`src/rtl/lcd_bus_cycle.sv`:
```
// lcd_bus_cycle: HD44780-style LCD bus cycle generator with programmable setup/pulse/hold/gap
// timing and optional 4-bit (two-nibble) transfers.
module lcd_bus_cycle #(
  parameter int TAS_CYC = 2,
  parameter int TPW_CYC = 12,
  parameter int TH_CYC = 2,
  parameter int TGAP_CYC = 25,
  parameter int NIBBLE_MODE = 0
) (
  input  logic       clk,
  input  logic       rst,
  input  logic       start,
  input  logic       rs_in,
  input  logic       rw_in,
  input  logic [7:0] din,
  output logic       busy,
  output logic       done,
  output logic [7:0] dout,
  output logic       lcd_e,
  output logic       lcd_rs,
  output logic       lcd_rw,
  output logic [7:0] lcd_db_out,
  output logic       lcd_db_oe,
  input  logic [7:0] lcd_db_in
);
  localparam int M1 = TAS_CYC > TPW_CYC ? TAS_CYC : TPW_CYC;
  localparam int M2 = TH_CYC > TGAP_CYC ? TH_CYC : TGAP_CYC;
  localparam int MAXP = M1 > M2 ? M1 : M2;
  localparam int CW = $clog2(MAXP + 1);
  typedef enum logic [2:0] {IDLE, SETUP, EHIGH, HOLD, GAP} state_t;
  state_t state;
  logic [CW-1:0] cnt;
  logic nib, rw_r;
  logic [7:0] din_r, rd_buf;
  logic cnt0, fin, more;
  assign cnt0 = cnt == '0;
  // fin marks the last clock of a transfer; GAP is bypassed entirely when TGAP_CYC is 0
  assign fin = cnt0 && (state == GAP || (state == HOLD && TGAP_CYC == 0));
  assign more = NIBBLE_MODE != 0 && !nib;
  always_ff @(posedge clk or posedge rst) begin
    if (rst) begin
      state <= IDLE;
      cnt <= '0;
      nib <= 1'b0;
      rw_r <= 1'b0;
      din_r <= 8'h00;
      rd_buf <= 8'h00;
      busy <= 1'b0;
      done <= 1'b0;
      dout <= 8'h00;
      lcd_e <= 1'b0;
      lcd_rs <= 1'b0;
      lcd_rw <= 1'b0;
      lcd_db_out <= 8'h00;
      lcd_db_oe <= 1'b0;
    end else begin
      done <= 1'b0;
      if (!cnt0) cnt <= cnt - 1'b1;
      case (state)
        IDLE: if (start) begin
          state <= SETUP;
          cnt <= CW'(TAS_CYC - 1);
          busy <= 1'b1;
          nib <= 1'b0;
          rw_r <= rw_in;
          din_r <= din;
          lcd_rs <= rs_in;
          lcd_rw <= rw_in;
          lcd_db_oe <= ~rw_in;
          lcd_db_out <= rw_in ? 8'h00 : NIBBLE_MODE != 0 ? {din[7:4], 4'h0} : din;
        end
        SETUP: if (cnt0) begin
          state <= EHIGH;
          cnt <= CW'(TPW_CYC - 1);
          lcd_e <= 1'b1;
        end
        EHIGH: if (cnt0) begin
          state <= HOLD;
          cnt <= CW'(TH_CYC - 1);
          lcd_e <= 1'b0;
          if (NIBBLE_MODE == 0) rd_buf <= lcd_db_in;
          else if (nib) rd_buf[3:0] <= lcd_db_in[7:4];
          else rd_buf[7:4] <= lcd_db_in[7:4];
        end
        HOLD: if (cnt0 && TGAP_CYC != 0) begin
          state <= GAP;
          cnt <= CW'(TGAP_CYC - 1);
          lcd_db_oe <= 1'b0;
        end
        GAP: ;
        default: state <= IDLE;
      endcase
      // end of a transfer overrides the per-state update: next nibble or completion
      if (fin) begin
        if (more) begin
          state <= SETUP;
          cnt <= CW'(TAS_CYC - 1);
          nib <= 1'b1;
          lcd_db_oe <= ~rw_r;
          lcd_db_out <= rw_r ? 8'h00 : {din_r[3:0], 4'h0};
        end else begin
          state <= IDLE;
          busy <= 1'b0;
          done <= 1'b1;
          lcd_rs <= 1'b0;
          lcd_rw <= 1'b0;
          lcd_db_oe <= 1'b0;
          lcd_db_out <= 8'h00;
          if (rw_r) dout <= rd_buf;
        end
      end
    end
  end
endmodule
```
`config.mk`:
```
export PLATFORM = ihp-sg13g2
export DESIGN_NAME = lcd_bus_cycle
export DESIGN_NICKNAME = d
export VERILOG_FILES = /design/src/rtl/lcd_bus_cycle.sv
export SDC_FILE = /design/constraint.sdc
export NUM_CORES = 1
export LEC_CHECK = 0
export ABC_AREA = 1
export BUFFER_PORTS_ARGS = -buffer_cell sg13g2_buf_2
export CORE_MARGIN = 22
export CORE_UTILIZATION = 45
export CTS_CLUSTER_DIAMETER = 100
export DETAILED_ROUTE_END_ITERATION = 10
export PLACE_DENSITY = 0.8
export REMOVE_ABC_BUFFERS = 1
export SKIP_CTS_REPAIR_TIMING = 1
export SKIP_LAST_GASP = 1
export SYNTH_ARGS = -nofsm -noshare
export SYNTH_HDL_FRONTEND = slang
export SYNTH_SLANG_ARGS = --single-unit
```
`constraint.sdc`:
```
create_clock -name clk -period 1.6 [get_ports clk]
set_input_delay 0.24 -clock clk [delete_from_list [all_inputs] [get_ports clk]]
set_output_delay 0.24 -clock clk [all_outputs]
set_load 0.02 [all_outputs]
```
`ihp-sg13g2_excerpts/config.mk`:
```
# Excerpt of ihp-sg13g2/config.mk
# The design's config.mk overrides what is set with ?=.
export DONT_USE_CELLS += \
sg13g2_lgcp_1 \
sg13g2_sighold \
sg13g2_slgcp_1 \
sg13g2_dfrbp_2
export IO_PLACER_V ?= Metal2
export IO_PLACER_H ?= Metal3
export MIN_ROUTING_LAYER    ?= Metal2
export MAX_ROUTING_LAYER    ?= Metal5
```
`ihp-sg13g2_excerpts/tech.lef`:
```
# Excerpt of ihp-sg13g2/lef/sg13g2_tech.lef
LAYER Metal1
  TYPE ROUTING ;
  DIRECTION HORIZONTAL ;
  PITCH 0.42 ;
  WIDTH 0.16 ;
END Metal1
LAYER Metal2
  TYPE ROUTING ;
  DIRECTION VERTICAL ;
  PITCH 0.48 ;
  WIDTH 0.20 ;
END Metal2
LAYER Metal3
  TYPE ROUTING ;
  DIRECTION HORIZONTAL ;
  PITCH 0.42 ;
  WIDTH 0.20 ;
END Metal3
LAYER Metal4
  TYPE ROUTING ;
  DIRECTION VERTICAL ;
  PITCH 0.48 ;
  WIDTH 0.20 ;
END Metal4
LAYER Metal5
  TYPE ROUTING ;
  DIRECTION HORIZONTAL ;
  PITCH 0.42 ;
  WIDTH 0.20 ;
END Metal5
# Excerpt of ihp-sg13g2/lef/sg13g2_stdcell.lef
SITE CoreSite
  CLASS CORE ;
  SIZE 0.48 BY 3.78 ;
END CoreSite
```
`ihp-sg13g2_excerpts/setRC.tcl`:
```
# Excerpt of ihp-sg13g2/setRC.tcl
# kohm/um and pF/um, for estimates until the routed wires are extracted.
set_layer_rc -layer Metal2 -resistance 2.53519E-03 -capacitance 1.69121E-04
set_layer_rc -layer Metal3 -resistance 1.54329E-03 -capacitance 1.82832E-04
set_layer_rc -layer Metal4 -resistance 6.31424E-04 -capacitance 1.66454E-04
set_layer_rc -layer Metal5 -resistance 6.84051E-04 -capacitance 8.57431E-05
set_wire_rc -signal -resistance 2.07259E-03 -capacitance 1.73072E-04
set_wire_rc -clock -resistance 2.48603E-03 -capacitance 1.44812E-04
```
`ihp-sg13g2_excerpts/cells.lib`:
```
/* An excerpt, not the whole library; the values are those that the flow read. It holds, for a
   selection of cell families, the type with the most total area after synthesis of run 1. It also
   covers part of the worst setup path after layout of run 1. Some of that path's arcs have their
   delay table, in full. Further tables are examples, with their first few index points only.
   Everything else is left out. */
/* ihp-sg13g2/lib/sg13g2_stdcell_typ_1p20V_25C.lib */
library (sg13g2_stdcell_typ_1p20V_25C) {
  delay_model : table_lookup;
  capacitive_load_unit (1,pf);
  leakage_power_unit : "1pW";
  time_unit : "1ns";
  voltage_unit : "1V";
  nom_temperature : 25;
  nom_voltage : 1.2;
  operating_conditions (sg13g2_stdcell_typ_1p20V_25C) {
    process : 1;
    temperature : 25;
    voltage : 1.2;
  }
  lu_table_template (TIMING_DELAY_7x7ds1) {
    variable_1 : input_net_transition;
    variable_2 : total_output_net_capacitance;
  }
  power_lut_template (passive_POWER_7x1ds1) {
    variable_1 : input_transition_time;
  }
  cell (sg13g2_dfrbpq_1) {
    area : 48.9888;
    cell_leakage_power : 510.516;
    pin (Q) {
      direction : "output";
      function : "IQ";
      timing () {
        related_pin : "CLK";
        timing_sense : non_unate;
        timing_type : rising_edge;
        cell_fall (TIMING_DELAY_7x7ds1) {
          index_1 ("0.0186, 0.0966, 0.174, 0.3294, 0.6408, 1.263, 2.5074");
          index_2 ("0.001, 0.0234, 0.039, 0.0648, 0.108, 0.18, 0.3");
          values ( \
            "0.154285, 0.209118, 0.243731, 0.300859, 0.396453, 0.555453, 0.820278", \
            "0.191894, 0.246853, 0.281603, 0.338701, 0.434144, 0.593605, 0.857955", \
            "0.217177, 0.272107, 0.306819, 0.363899, 0.459339, 0.618299, 0.883161", \
            "0.253708, 0.308658, 0.343414, 0.400468, 0.495945, 0.654813, 0.919667", \
            "0.304544, 0.359502, 0.394272, 0.451322, 0.546755, 0.705678, 0.97054", \
            "0.373717, 0.428682, 0.463415, 0.520528, 0.615938, 0.774976, 1.03977", \
            "0.460282, 0.51517, 0.549932, 0.607023, 0.702482, 0.861511, 1.12629" \
          );
        }
      }
    }
    pin (CLK) {
      direction : "input";
      capacitance : 0.00276968;
      internal_power () {
        rise_power (passive_POWER_7x1ds1) {
          index_1 ("0.0186, 0.0966");
          values ( \
            "0.0110468, 0.0106605" \
          );
        }
      }
    }
    pin (D) {
      direction : "input";
      capacitance : 0.00141962;
    }
    pin (RESET_B) {
      direction : "input";
      capacitance : 0.00508666;
    }
    ff (IQ,IQN) {
      clear : "RESET_B'";
      clocked_on : "CLK";
      next_state : "D";
    }
  }
  cell (sg13g2_nand2_1) {
    area : 7.2576;
    cell_leakage_power : 81.2456;
    pin (Y) {
      direction : "output";
      function : "!(A*B)";
    }
    pin (A) {
      direction : "input";
      capacitance : 0.00288593;
    }
    pin (B) {
      direction : "input";
      capacitance : 0.00297812;
    }
  }
  cell (sg13g2_nand4_1) {
    area : 10.8864;
    pin (Y) {
      direction : "output";
      function : "!(A*B*C*D)";
      timing () {
        related_pin : "A";
        timing_sense : negative_unate;
        timing_type : combinational;
        cell_fall (TIMING_DELAY_7x7ds1) {
          index_1 ("0.0186, 0.0966, 0.174, 0.3294, 0.6408, 1.263, 2.5074");
          index_2 ("0.001, 0.0234, 0.039, 0.0648, 0.108, 0.18, 0.3");
          values ( \
            "0.0571422, 0.23621, 0.358715, 0.560983, 0.899797, 1.46363, 2.40448", \
            "0.0832838, 0.269501, 0.392465, 0.595222, 0.934148, 1.49842, 2.43911", \
            "0.101703, 0.302745, 0.426483, 0.629321, 0.968394, 1.53301, 2.47339", \
            "0.128065, 0.362824, 0.492718, 0.69756, 1.03638, 1.60097, 2.54196", \
            "0.166688, 0.458366, 0.607765, 0.829731, 1.17673, 1.74079, 2.68016", \
            "0.222943, 0.598115, 0.783269, 1.04512, 1.43144, 2.02012, 2.9652", \
            "0.306275, 0.798252, 1.03454, 1.36326, 1.83016, 2.50546, 3.51282" \
          );
        }
      }
    }
    pin (A) {
      direction : "input";
      capacitance : 0.00287103;
    }
    pin (B) {
      direction : "input";
      capacitance : 0.00301034;
    }
    pin (C) {
      direction : "input";
      capacitance : 0.00302907;
    }
    pin (D) {
      direction : "input";
      capacitance : 0.00299934;
    }
  }
  cell (sg13g2_o21ai_1) {
    area : 9.072;
    cell_leakage_power : 126.64;
    pin (Y) {
      direction : "output";
      function : "!((A1+A2)*B1)";
      timing () {
        related_pin : "A2";
        timing_sense : negative_unate;
        timing_type : combinational;
        cell_rise (TIMING_DELAY_7x7ds1) {
          index_1 ("0.0186, 0.0966, 0.174, 0.3294, 0.6408, 1.263, 2.5074");
          index_2 ("0.001, 0.0234, 0.039, 0.0648, 0.108, 0.18, 0.3");
          values ( \
            "0.0584838, 0.216364, 0.323736, 0.501108, 0.797254, 1.29094, 2.11355", \
            "0.0878974, 0.251992, 0.359716, 0.537206, 0.834034, 1.32767, 2.1505", \
            "0.108542, 0.286795, 0.394957, 0.572486, 0.869307, 1.3633, 2.186", \
            "0.138326, 0.351492, 0.466028, 0.646014, 0.942668, 1.43697, 2.25916", \
            "0.182284, 0.454787, 0.590403, 0.787454, 1.09313, 1.58775, 2.4096", \
            "0.246029, 0.602823, 0.773941, 1.01491, 1.36082, 1.8818, 2.7062", \
            "0.341258, 0.812032, 1.03885, 1.34698, 1.78162, 2.39048, 3.28783" \
          );
        }
      }
    }
    pin (A1) {
      direction : "input";
      capacitance : 0.00337155;
    }
    pin (A2) {
      direction : "input";
      capacitance : 0.0033406;
    }
    pin (B1) {
      direction : "input";
      capacitance : 0.00320963;
    }
  }
}
```
The excerpt's cells in the synthesized netlist of run 1
{ "synth_cell_usage": {"columns": ["lib_cell", "n", "area_um2"], "rows": [
  ["dfrbpq_1", 39, 1910.6],
  ["nand2_1", 43, 312.1],
  ["o21ai_1", 16, 145.2],
  ["nand4_1", 9, 98.0],
  ["other types (15)", 71, 613.2],
  ["total", 178, 3079.0]
]} }

Slew, load and delay along the final worst setup path of run 1
With extracted wires. A load is pins plus wire; the timer also models wire resistance, so a delay can differ from the table's value at that load.
{ "layout_launch": {"kind": "reg-to-reg", "launch_clk_at_ns": 0.2158} }
{ "layout_arcs": {"columns": ["lib_cell", "arc", "edge_in_out", "input_wire_delay_ns", "input_slew_ns", "fanout", "load_cap_pF", "arc_delay_ns"], "rows": [
  ["dfrbpq_1", "CLK -> Q", "rise -> fall", 0.0000, 0.0386, 4, 0.0220, 0.2153],
  ["nor2_2", "A -> Y", "fall -> rise", 0.0001, 0.0751, 3, 0.0137, 0.0970],
  ["nand4_1", "A -> Y", "rise -> fall", 0.0002, 0.0773, 7, 0.0280, 0.2977],
  ["nor2b_2", "A -> Y", "fall -> rise", 0.0001, 0.3280, 3, 0.0138, 0.1368],
  ["nand2_2", "A -> Y", "rise -> fall", 0.0002, 0.1157, 2, 0.0072, 0.0687],
  ["buf_1", "A -> X", "fall -> fall", 0.0001, 0.0492, 8, 0.0302, 0.1364],
  ["o21ai_1", "A2 -> Y", "fall -> rise", 0.0003, 0.0993, 1, 0.0039, 0.1096]
]} }
{ "layout_capture": {"arrival_ns": 1.2785, "t_required_ns": 1.6842, "setup_slack_ns": 0.4058} }

==> results.py, run 1 <==
metrics = {
    "run_status": {
        "status": "complete, no violations",
    },
    "floorplan": {
        "die_h_microns": 127,
        "start_util_pct": 47.0,
        "num_tap_cells": 0,
        "die_x_microns": 127,
        "num_io_pins": 43,
        "dieArea_sq_um": 16100,
        "rows": 21,
        "core_area_sq_um": 6550,
    },
    "timing": {
        "worstMarginPinSlew_ps": 328,
        "slew_violations": 0,
        "hold_violations": 0,
        "finalSetupViolCount": 0,
        "min_period_ps": 1190,
        "timing.final.crit_share_pct": 74.6,
        "rsz0062_at_grt": "false",
        "max_slew_margin_pct": 86.9,
        "fmax_ghz": 0.837,
        "final.setup.tns_ps": 0,
        "skew_ps": 3.73,
        "drv_fanout": 0,
    },
    "clock_tree": {
        "clock_path_buffers": 2,
        "cts_tree": "done",
        "h-tree-depth": 3,
        "clk_pin_slew_worst_paths_ps": 40,
        "clkSinkCount": 39,
        "numCtsBuffers": 9,
        "clock_latency_ps": 220,
        "clockRootBuffer": "buf_4",
    },
    "logic_synthesis": {
        "netlist_area_sq_um": 3080,
        "ys.warnings.count": 1,
        "syn_inst": 178,
        "ys_seq_area_share_pct": 62.1,
        "synth-seq-cells": 39,
        "synth_cell_types": 19,
        "synth.avg_cell_area_sq_um": 17.3,
    },
    "layout": {
        "final_nets": 261,
        "antenna_cells": 0,
        "register_area_sq_um": 1910,
        "area_growth_pct": 17.9,
        "multi_input_area_sq_um": 967,
        "drive_above_1_share_pct": 28.0,
        "finalNonFillerCells": 239,
        "fillCellCount": 366,
    },
    "pwr": {
        "p_int_mw": 2.36,
        "p_comb_share_pct": 25.6,
        "switchingPower_mw": 0.823,
        "leakage_nw": 201,
        "p_clk_share_pct": 12.8,
        "switching_share_pct": 25.8,
        "power_frac_seq_pct": 61.6,
        "irDropWorstVdd_mv": 8.98,
        "powerDensity_nw_per_um2": 877,
    },
    "placed_design": {
        "post-dp-hpwl_microns": 4450,
        "gp_congestion": 0.521,
        "dp_cells": 229,
        "io_buffers": 42,
    },
    "hold_path": {
        "hold_class": "in2reg",
    },
    "global_route": {
        "overflow": 0,
        "antenna_found_initial": 0,
        "grt_pass1_vias": 1363,
        "grt_usage_pct": 5.09,
        "grt_max_degree": 9,
        "grt_pass1_wl_microns": 8760,
    },
    "routing": {
        "dr.pass1.iters": 4,
        "drt_iter0_drc": 54,
        "post_drt_via_cell_ratio": 5.44,
        "num_vias": 1299,
        "drc": 0,
        "postRouteAntennaNets": 0,
        "wl_per_cell_microns": 22.8,
        "wl_microns": 5460,
    },
    "setup_path": {
        "cp.arrival_ps": 1280,
        "crit_path_end_kind": "register",
        "start_kind": "register",
        "critPathKind": "reg2reg",
        "critPathMaxFanout": 8,
        "crit_required_ps": 1680,
    },
    "run": {
        "cap_violations": 0,
    },
}
-- worst max-delay path, cell delays in order (launching register included) --
cell,delay (ps)
dfrbpq_1,220
nor2_2,100
nand4_1,300
nor2b_2,140
nand2_2,70
buf_1,140
o21ai_1,110
-- area by class of cell --
class	count	area share (%)
clock buffers	9	3.60
clock inverters	1	0.150
inverters	23	3.85
multi-input cells	112	26.6
flip-flops and latches	39	52.6
repair buffers	55	13.1
-- power by group through the flow --
stage	Combinational, mW	Clock, mW	Sequential (mW)
floorplan	0.446	0	2.06
global placement	0.806	0	1.97
detailed placement	0.830	0	1.98
CTS	0.831	0.425	1.97
global route	0.927	0.461	1.99
finish	0.814	0.407	1.96
-- Yosys cell counts, drive strengths merged --
cell type   n  area [sq um]
dfrbpq     39          1910
a22oi       1          10.8
nand3       7          63.5
nand2b      1          14.5
inv        23           140
nand4       9          98.0
nand2      48           367
buf         4          61.7
nor2       15           120
nor2b       2          25.4
a21oi      12           109
o21ai      16           145
xor2        1          14.5
-- path summary, 6_finish.rpt --
check	from	to	slack, ps	cells after the start
worst min register to register	busy$_DFFE_PP0P_	busy$_DFFE_PP0P_	290	2
max in group asynchronous	rst	rd_buf[3]$_DFFE_PP0P_	870	4
worst max-delay path	cnt[0]$_DFF_PP0_	dout[0]$_DFFE_PP0P_	410	6
worst max register to register	cnt[0]$_DFF_PP0_	dout[0]$_DFFE_PP0P_	410	6
min in group asynchronous	rst	lcd_db_out[4]$_DFFE_PP0P_	290	2
worst min-delay path	rs_in	lcd_rs$_DFFE_PP0P_	190	3
-- logic make-up after synthesis --
family	Yosys count	synth area share, %
xor gates and xnor gates	1	0.471
AOI/OAI and AO/OA	29	8.60
and+or+nand+nor	82	22.3
buffers and inverters	27	6.54
DFF	39	62.1
-- sequential cells by signal, summed over array words and instances (netlist names) --
| register | count |
|---|---|
| lcd_db_oe | 1 |
| lcd_rs | 1 |
| busy | 1 |
| rd_buf | 8 |
| dout | 8 |
| state | 3 |
| cnt | 5 |
| rw_r | 1 |
| lcd_e | 1 |
| lcd_db_out | 8 |
| done | 1 |
| lcd_rw | 1 |
-- placed cells by master (no fill, tap or decap) --
| cell type | count |
|---|---|
| dfrbpq_1 | 39 |
| nand2_2 | 5 |
| nand2_1 | 43 |
| nand4_1 | 9 |
| nor2b_2 | 2 |
| o21ai_1 | 16 |
| nand3_1 | 7 |
| buf_4 | 9 |
| nor2_1 | 12 |
| nand2b_2 | 1 |
| buf_2 | 43 |
| inv_2 | 2 |
| xor2_1 | 1 |
| inv_1 | 20 |
| a21oi_1 | 12 |
| inv_4 | 2 |
| nor2_2 | 3 |
| a22oi_1 | 1 |
| buf_1 | 12 |
-- routing by layer --
layer   routed length [microns]  GRT usage, %  vias up
Metal5                        4             0        -
Metal4                       97             0        2
Metal3                     2510          8.18       18
Metal2                     2850          12.7      548
Metal1                        -             -      731
-- stage by stage --
step                instance area, sq um  hold WS, ps  utilization (%)  setup WS [ps]  total power, mW
detailed placement                  3490          281             53.3            406             2.81
floorplan                           3020          271                -            473             2.50
CTS                                 3630          176             55.4            394             3.22
global route                        3630          170             55.4            302             3.37
finish                              3630          186             55.4            406             3.18
global placement                    3490          278             53.3            477             2.78
(Power assumes the default switching activity.)
==> inputs of run 2 (changes only) <==
--- a/config.mk
+++ b/config.mk
@@ -5,7 +5,7 @@
 export SDC_FILE = /design/constraint.sdc
 export NUM_CORES = 1
 export LEC_CHECK = 0
-export ABC_AREA = 1
+export ABC_AREA = 0
 export BUFFER_PORTS_ARGS = -buffer_cell sg13g2_buf_2
 export CORE_MARGIN = 22
 export CORE_UTILIZATION = 45
==> constraint.sdc (replaced) <==
create_clock -name clk -period 1.2 [get_ports clk]
set_input_delay 0.18 -clock clk [delete_from_list [all_inputs] [get_ports clk]]
set_output_delay 0.18 -clock clk [all_outputs]
set_load 0.02 [all_outputs]
==> run 2 against run 1 <==
Critical path depth is 1 lower; first-iteration DRC count down 1.9%; sequential share of layout area decreased by 2.2 points; routed wire length decreased by 0.81%; sequential power grew 27%; combinational power up 24%; worst hold slack worse by 36 ps; via count down 0.92%; synthesized cell count shrank 12%; core utilization down 1.2 points; critical endpoint is now lcd_db_out[3]$_DFFE_PP0P_; largest cell class unchanged; highest routed layer is now Metal4.
==> results.py, run 2 <==
metrics = {
    "timing": {
        "drv_fanout": 0,
        "final.setup.tns_ps": 0,
        "slew_violations": 0,
        "min_period_ps": 1120,
        "fmax_ghz": 0.896,
        "hold_violations": 0,
        "timing.final.crit_share_pct": 93.0,
        "max_slew_margin_pct": 91.4,
        "finalSetupViolCount": 0,
        "skew_ps": 2.32,
        "worstMarginPinSlew_ps": 214,
        "rsz0062_at_grt": "false",
    },
    "run_status": {
        "status": "complete, no violations",
    },
    "logic_synthesis": {
        "synthMuxAreaShare_pct": 10.8,
        "synth_most_common_cell": "dfrbpq_1",
        "synth_comb_area_leader": "simple AND/OR/NAND/NOR gates",
        "synthTopCellsByCount": "39 x dfrbpq_1, 19 x mux2_1, 17 x nand2_1, 16 x a21oi_1, 12 x nand2b_1",
        "syn_inst": 157,
        "synth_cell_types": 24,
        "synth_compound_area_share_pct": 6.61,
        "yosysTopAreaCell": "dfrbpq_1",
        "yosys.area_share.xor_xnor_pct": 0.912,
        "synth-seq-cells": 39,
        "ys_seq_area_share_pct": 60.0,
        "ys.warnings.count": 1,
        "yosys.area_share.simple_pct": 17.2,
        "netlist_area_sq_um": 3180,
        "synth_flop_cell": "dfrbpq_1",
        "synth_area_leaders": "dfrbpq_1 60%, mux2_1 11%, a21oi_1 4.6%",
        "synth.avg_cell_area_sq_um": 20.3,
        "yosysTopAreaCellShare_pct": 60.0,
    },
    "routing": {
        "postRouteAntennaNets": 0,
        "wl_metal3_microns": 2730,
        "wl_metal4_microns": 34,
        "num_vias": 1287,
        "wl_metal2_microns": 2650,
        "drt_iter0_drc": 53,
        "dr.pass1.iters": 4,
        "wl_per_cell_microns": 24.1,
        "drc": 0,
        "post_drt_via_cell_ratio": 5.72,
        "wl_microns": 5420,
    },
    "clock_tree": {
        "cts_tree": "done",
        "clk_pin_slew_worst_paths_ps": 40,
        "h-tree-depth": 3,
        "clkSinkCount": 39,
        "clockRootBuffer": "buf_4",
        "clock_path_buffers": 2,
        "numCtsBuffers": 9,
        "clock_latency_ps": 220,
    },
    "hold_path": {
        "hold_class": "in2reg",
        "min_path_cells": 2,
        "worstHoldEndpoint": "rd_buf[3]$_DFFE_PP0P_",
        "hold_start": "lcd_db_in[3]",
    },
    "pwr": {
        "powerDensity_nw_per_um2": 1070,
        "p_clk_share_pct": 13.5,
        "leakage_nw": 220,
        "p_comb_share_pct": 25.1,
        "switching_share_pct": 23.6,
        "p_int_mw": 3.08,
        "power_frac_seq_pct": 61.4,
        "irDropWorstVdd_mv": 9.60,
        "totalPowerFinal_mw": 4.04,
        "switchingPower_mw": 0.954,
    },
    "setup_path": {
        "r2r-end": "lcd_db_out[3]$_DFFE_PP0P_",
        "start_kind": "register",
        "r2r-start": "cnt[1]$_DFF_PP0_",
        "crit_required_ps": 1310,
        "rrSetupSlack_ps": 80,
        "ff2ff_path_depth": 5,
        "critPathMaxFanout": 6,
        "critPathKind": "reg2reg",
        "cp.arrival_ps": 1220,
        "crit_path_end_kind": "register",
    },
    "layout": {
        "drive_above_1_share_pct": 28.0,
        "fillCellCount": 389,
        "area_growth_pct": 19.0,
        "antenna_cells": 0,
        "fin_area_sq_um": 3790,
        "final_nets": 247,
        "layout_commonest_cell": "buf_2",
        "largestRegisters": "dout (8), lcd_db_out (8), rd_buf (8)",
        "final_cell_mix": "48 x buf_2, 39 x dfrbpq_1, 19 x mux2_1",
        "final_util_pct": 54.2,
    },
    "global_route": {
        "grt_max_degree": 9,
        "grt_pass1_wl_microns": 8340,
        "grt_usage_pct": 4.77,
        "overflow": 0,
        "grt_pass1_vias": 1385,
        "antenna_found_initial": 0,
    },
    "floorplan": {
        "start_util_pct": 45.6,
        "rows": 22,
        "num_tap_cells": 0,
        "core_area_sq_um": 6990,
        "die_x_microns": 128,
        "dieArea_sq_um": 16400,
        "num_io_pins": 43,
        "die_h_microns": 128,
    },
    "run": {
        "cap_violations": 0,
    },
    "placed_design": {
        "placed_area_sq_um": 3610,
        "io_buffers": 42,
        "post-dp-hpwl_microns": 4390,
        "gp_congestion": 0.542,
    },
}
[run 2: cell count changes in the layout (fill, tap and decap cells not counted), sizes merged, moves of 6 or more]
| cell | previous run | this run |
|---|---|---|
| nand4 | 9 | 1 |
| nor2 | 15 | 4 |
| nor2b | 2 | 8 |
| nand2b | 1 | 12 |
| buf | 64 | 76 |
| or2 | 0 | 7 |
| inv | 24 | 6 |
| o21ai | 16 | 6 |
| mux2 | 0 | 19 |
| nand2 | 48 | 17 |
[run 2: worst max-delay path: stages (launching register included)]
cell,delay [ps]
dfrbpq_1,210
or4_1,260
buf_1,130
nor4_2,200
buf_2,160
a21oi_1,40
[run 2: worst max path at each step]
| stage | start | to | depth (start not counted) |
|---|---|---|---|
| after floorplan | cnt[0]$_DFF_PP0_ | dout[0]$_DFFE_PP0P_ | 4 |
| after global placement | cnt[1]$_DFF_PP0_ | lcd_db_out[3]$_DFFE_PP0P_ | 5 |
| after detailed placement | cnt[1]$_DFF_PP0_ | rd_buf[4]$_DFFE_PP0P_ | 4 |
| after CTS | cnt[1]$_DFF_PP0_ | rd_buf[4]$_DFFE_PP0P_ | 4 |
| after global routing | cnt[1]$_DFF_PP0_ | lcd_db_out[7]$_DFFE_PP0P_ | 5 |
| final | cnt[1]$_DFF_PP0_ | lcd_db_out[3]$_DFFE_PP0P_ | 5 |
[run 2: area by class of cell]
class / instances / area (sq um) / area share, %
clock buffers: 9 / 131 / 3.45
clock inverters: 1 / 5.44 / 0.144
inverters: 5 / 29.0 / 0.766
multi-input cells: 104 / 1130 / 29.9
flip-flops and latches: 39 / 1910 / 50.4
repair buffers: 67 / 581 / 15.3
[run 2: kinds of logic (layout without fill, tap and decap cells)]
group	count (synthesis)	after routing
muxes	19	19
xor gates and xnor gates	2	2
buffers and inverters	14	82
DFF	39	39
and+or+nand+nor	60	60
AOI/OAI and AO/OA	23	23
[run 2: power by group through the flow]
stage | sequential [mW] | clock, mW | combinational [mW]
detailed placement | 2.50 | 0 | 1.01
floorplan | 2.59 | 0 | 0.540
finish | 2.48 | 0.546 | 1.01
CTS | 2.49 | 0.567 | 1.00
global route | 2.51 | 0.618 | 1.11
global placement | 2.50 | 0 | 0.971
[run 2: per-stage QoR]
| stage | hold slack [ps] | setup WS (ps) | instances |
|---|---|---|---|
| 2_1_floorplan | 275 | -120 | 148 |
| 3_3_place_gp | 282 | 79.1 | 211 |
| 3_5_place_dp | 291 | 28.2 | 211 |
| 4_1_cts | 144 | 17.6 | 221 |
| 5_1_grt | 133 | 19.6 | 225 |
| 6_report | 151 | 84.2 | 225 |
[run 2: per-layer routing]
metal | global-route usage, % | up-vias | part of all wire, %
Metal1 | - | 697 | -
Metal2 | 11.2 | 579 | 49
Metal3 | 8.21 | 11 | 50
Metal4 | 0 | 0 | 0.63
Metal5 | 0 | - | 0
==> inputs of run 3 (changes only) <==
--- a/config.mk
+++ b/config.mk
@@ -7,7 +7,6 @@
 export LEC_CHECK = 0
 export ABC_AREA = 0
 export BUFFER_PORTS_ARGS = -buffer_cell sg13g2_buf_2
-export CORE_MARGIN = 22
 export CORE_UTILIZATION = 45
 export CTS_CLUSTER_DIAMETER = 100
 export DETAILED_ROUTE_END_ITERATION = 10
==> run 3 against run 2 <==
First-iteration DRC count grew 13%; clock skew grew 4.6 ps; cell count shrank 1.8%; via count shrank 5.7%; power shrank 0.40%; global-route usage grew 0.68 points; die area shrank 14%; fmax grew 4.9%; register-to-register slack gained 50 ps; largest power group unchanged.
==> results.py, run 3 (synthesis results as in run 2) <==
metrics = {
    "clock_tree": {
        "clkSinkCount": 39,
        "clock_path_buffers": 2,
        "clk_pin_slew_worst_paths_ps": 40,
        "cts_tree": "done",
        "clockRootBuffer": "buf_4",
        "clock_latency_ps": 220,
        "numCtsBuffers": 9,
        "h-tree-depth": 3,
    },
    "global_route": {
        "overflow": 0,
        "grt_pass1_vias": 1324,
        "grt_pass1_wl_microns": 8450,
        "grt_usage_pct": 5.45,
        "antenna_found_initial": 0,
        "grt_max_degree": 9,
    },
    "timing": {
        "rsz0062_at_grt": "false",
        "timing.final.crit_share_pct": 88.7,
        "skew_ps": 6.91,
        "final.setup.tns_ps": 0,
        "drv_fanout": 0,
        "min_period_ps": 1060,
        "fin_ws_ps": 136,
        "max_slew_margin_pct": 90.8,
        "holdWs_ps": 149,
        "worstMarginPinSlew_ps": 231,
        "slew_violations": 0,
        "fmax_ghz": 0.940,
        "hold_violations": 0,
        "finalSetupViolCount": 0,
    },
    "layout": {
        "final_util_pct": 57.2,
        "final_nets": 243,
        "area_growth_pct": 19.2,
        "largestRegisters": "dout (8), lcd_db_out (8), rd_buf (8)",
        "fillCellCount": 353,
        "finalNonFillerCells": 221,
        "fin_area_sq_um": 3790,
        "antenna_cells": 0,
        "final_cell_mix": "44 x buf_2, 39 x dfrbpq_1, 19 x mux2_1",
        "layout_commonest_cell": "buf_2",
        "drive_above_1_share_pct": 28.1,
    },
    "setup_path": {
        "start_kind": "register",
        "crit_required_ps": 1310,
        "cp_common_cell": "or2_1",
        "cp.arrival_ps": 1180,
        "critPathKind": "reg2reg",
        "crit_chain": "or4_1 -> buf_1 -> or2_1 -> or2_1 -> and2_1",
        "cp_top_family": "simple AND/OR/NAND/NOR gates",
        "critPathMaxFanout": 8,
        "critPathMaxStageDelay_ps": 240,
        "cp_slowest_cell": "or4_1",
        "cp.buffers_inverters": 1,
        "crit_path_end_kind": "register",
    },
    "placed_design": {
        "gp_congestion": 0.541,
        "pre_cts_slack_ps": 9.79,
        "io_buffers": 42,
        "placed_area_sq_um": 3630,
        "dp_cells": 209,
        "post-dp-hpwl_microns": 4110,
    },
    "routing": {
        "postRouteAntennaNets": 0,
        "drt_iter0_drc": 60,
        "wl_per_cell_microns": 23.4,
        "dr.pass1.iters": 4,
        "post_drt_via_cell_ratio": 5.49,
        "wl_microns": 5180,
        "drc": 0,
        "num_vias": 1214,
    },
    "pwr": {
        "p_comb_share_pct": 24.2,
        "switchingPower_mw": 0.945,
        "irDropWorstVdd_mv": 5.28,
        "leakage_nw": 200,
        "totalPowerFinal_mw": 4.02,
        "p_int_mw": 3.08,
        "powerDensity_nw_per_um2": 1060,
        "switching_share_pct": 23.5,
        "power_frac_seq_pct": 62.0,
        "p_clk_share_pct": 13.8,
    },
    "run_status": {
        "status": "complete, no violations",
    },
    "floorplan": {
        "start_util_pct": 48.0,
        "num_tap_cells": 0,
        "num_io_pins": 43,
        "die_x_microns": 119,
        "dieArea_sq_um": 14200,
        "core_area_sq_um": 6630,
        "die_h_microns": 119,
        "rows": 21,
    },
    "hold_path": {
        "hold_class": "in2reg",
    },
    "run": {
        "cap_violations": 0,
    },
}
[run 3: routing by layer]
| metal | share of wire [%] | global-route usage (%) | wire length [microns] | up-vias |
|---|---|---|---|---|
| Metal5 | 0 | 0 | 0 | - |
| Metal4 | 0.54 | 0 | 28 | 0 |
| Metal3 | 48 | 8.97 | 2490 | 4 |
| Metal2 | 51 | 13.4 | 2660 | 521 |
| Metal1 | - | - | - | 689 |
[run 3: power groups by stage]
stage               combinational, mW  clock [mW]  sequential (mW)
floorplan                       0.540           0             2.59
global route                     1.07       0.628             2.54
CTS                             0.970       0.575             2.50
detailed placement              0.973           0             2.52
global placement                0.936           0             2.52
finish                          0.973       0.556             2.49
[run 3: final cells by class]
class | instances | area (sq um) | share of cell area [%]
Multi-Input combinational cell | 104 | 1130 | 29.9
Sequential cell | 39 | 1910 | 50.4
Clock inverter | 1 | 5.44 | 0.144
Clock buffer | 9 | 131 | 3.44
Timing Repair Buffer | 63 | 584 | 15.4
Inverter | 5 | 29.0 | 0.766
[run 3: worst paths after layout]
| kind | start | end | slack (ps) | depth (start not counted) |
|---|---|---|---|---|
| worst max register to register | cnt[0]$_DFF_PP0_ | lcd_rw$_DFFE_PP0P_ | 140 | 5 |
| min in group asynchronous | rst | rd_buf[2]$_DFFE_PP0P_ | 230 | 2 |
| worst max-delay path | cnt[0]$_DFF_PP0_ | lcd_rw$_DFFE_PP0P_ | 140 | 5 |
| worst min register to register | lcd_db_out[2]$_DFFE_PP0P_ | lcd_db_out[2]$_DFFE_PP0P_ | 290 | 2 |
| max in group asynchronous | rst | lcd_db_out[3]$_DFFE_PP0P_ | 600 | 4 |
| worst min-delay path | lcd_db_in[5] | rd_buf[5]$_DFFE_PP0P_ | 150 | 2 |
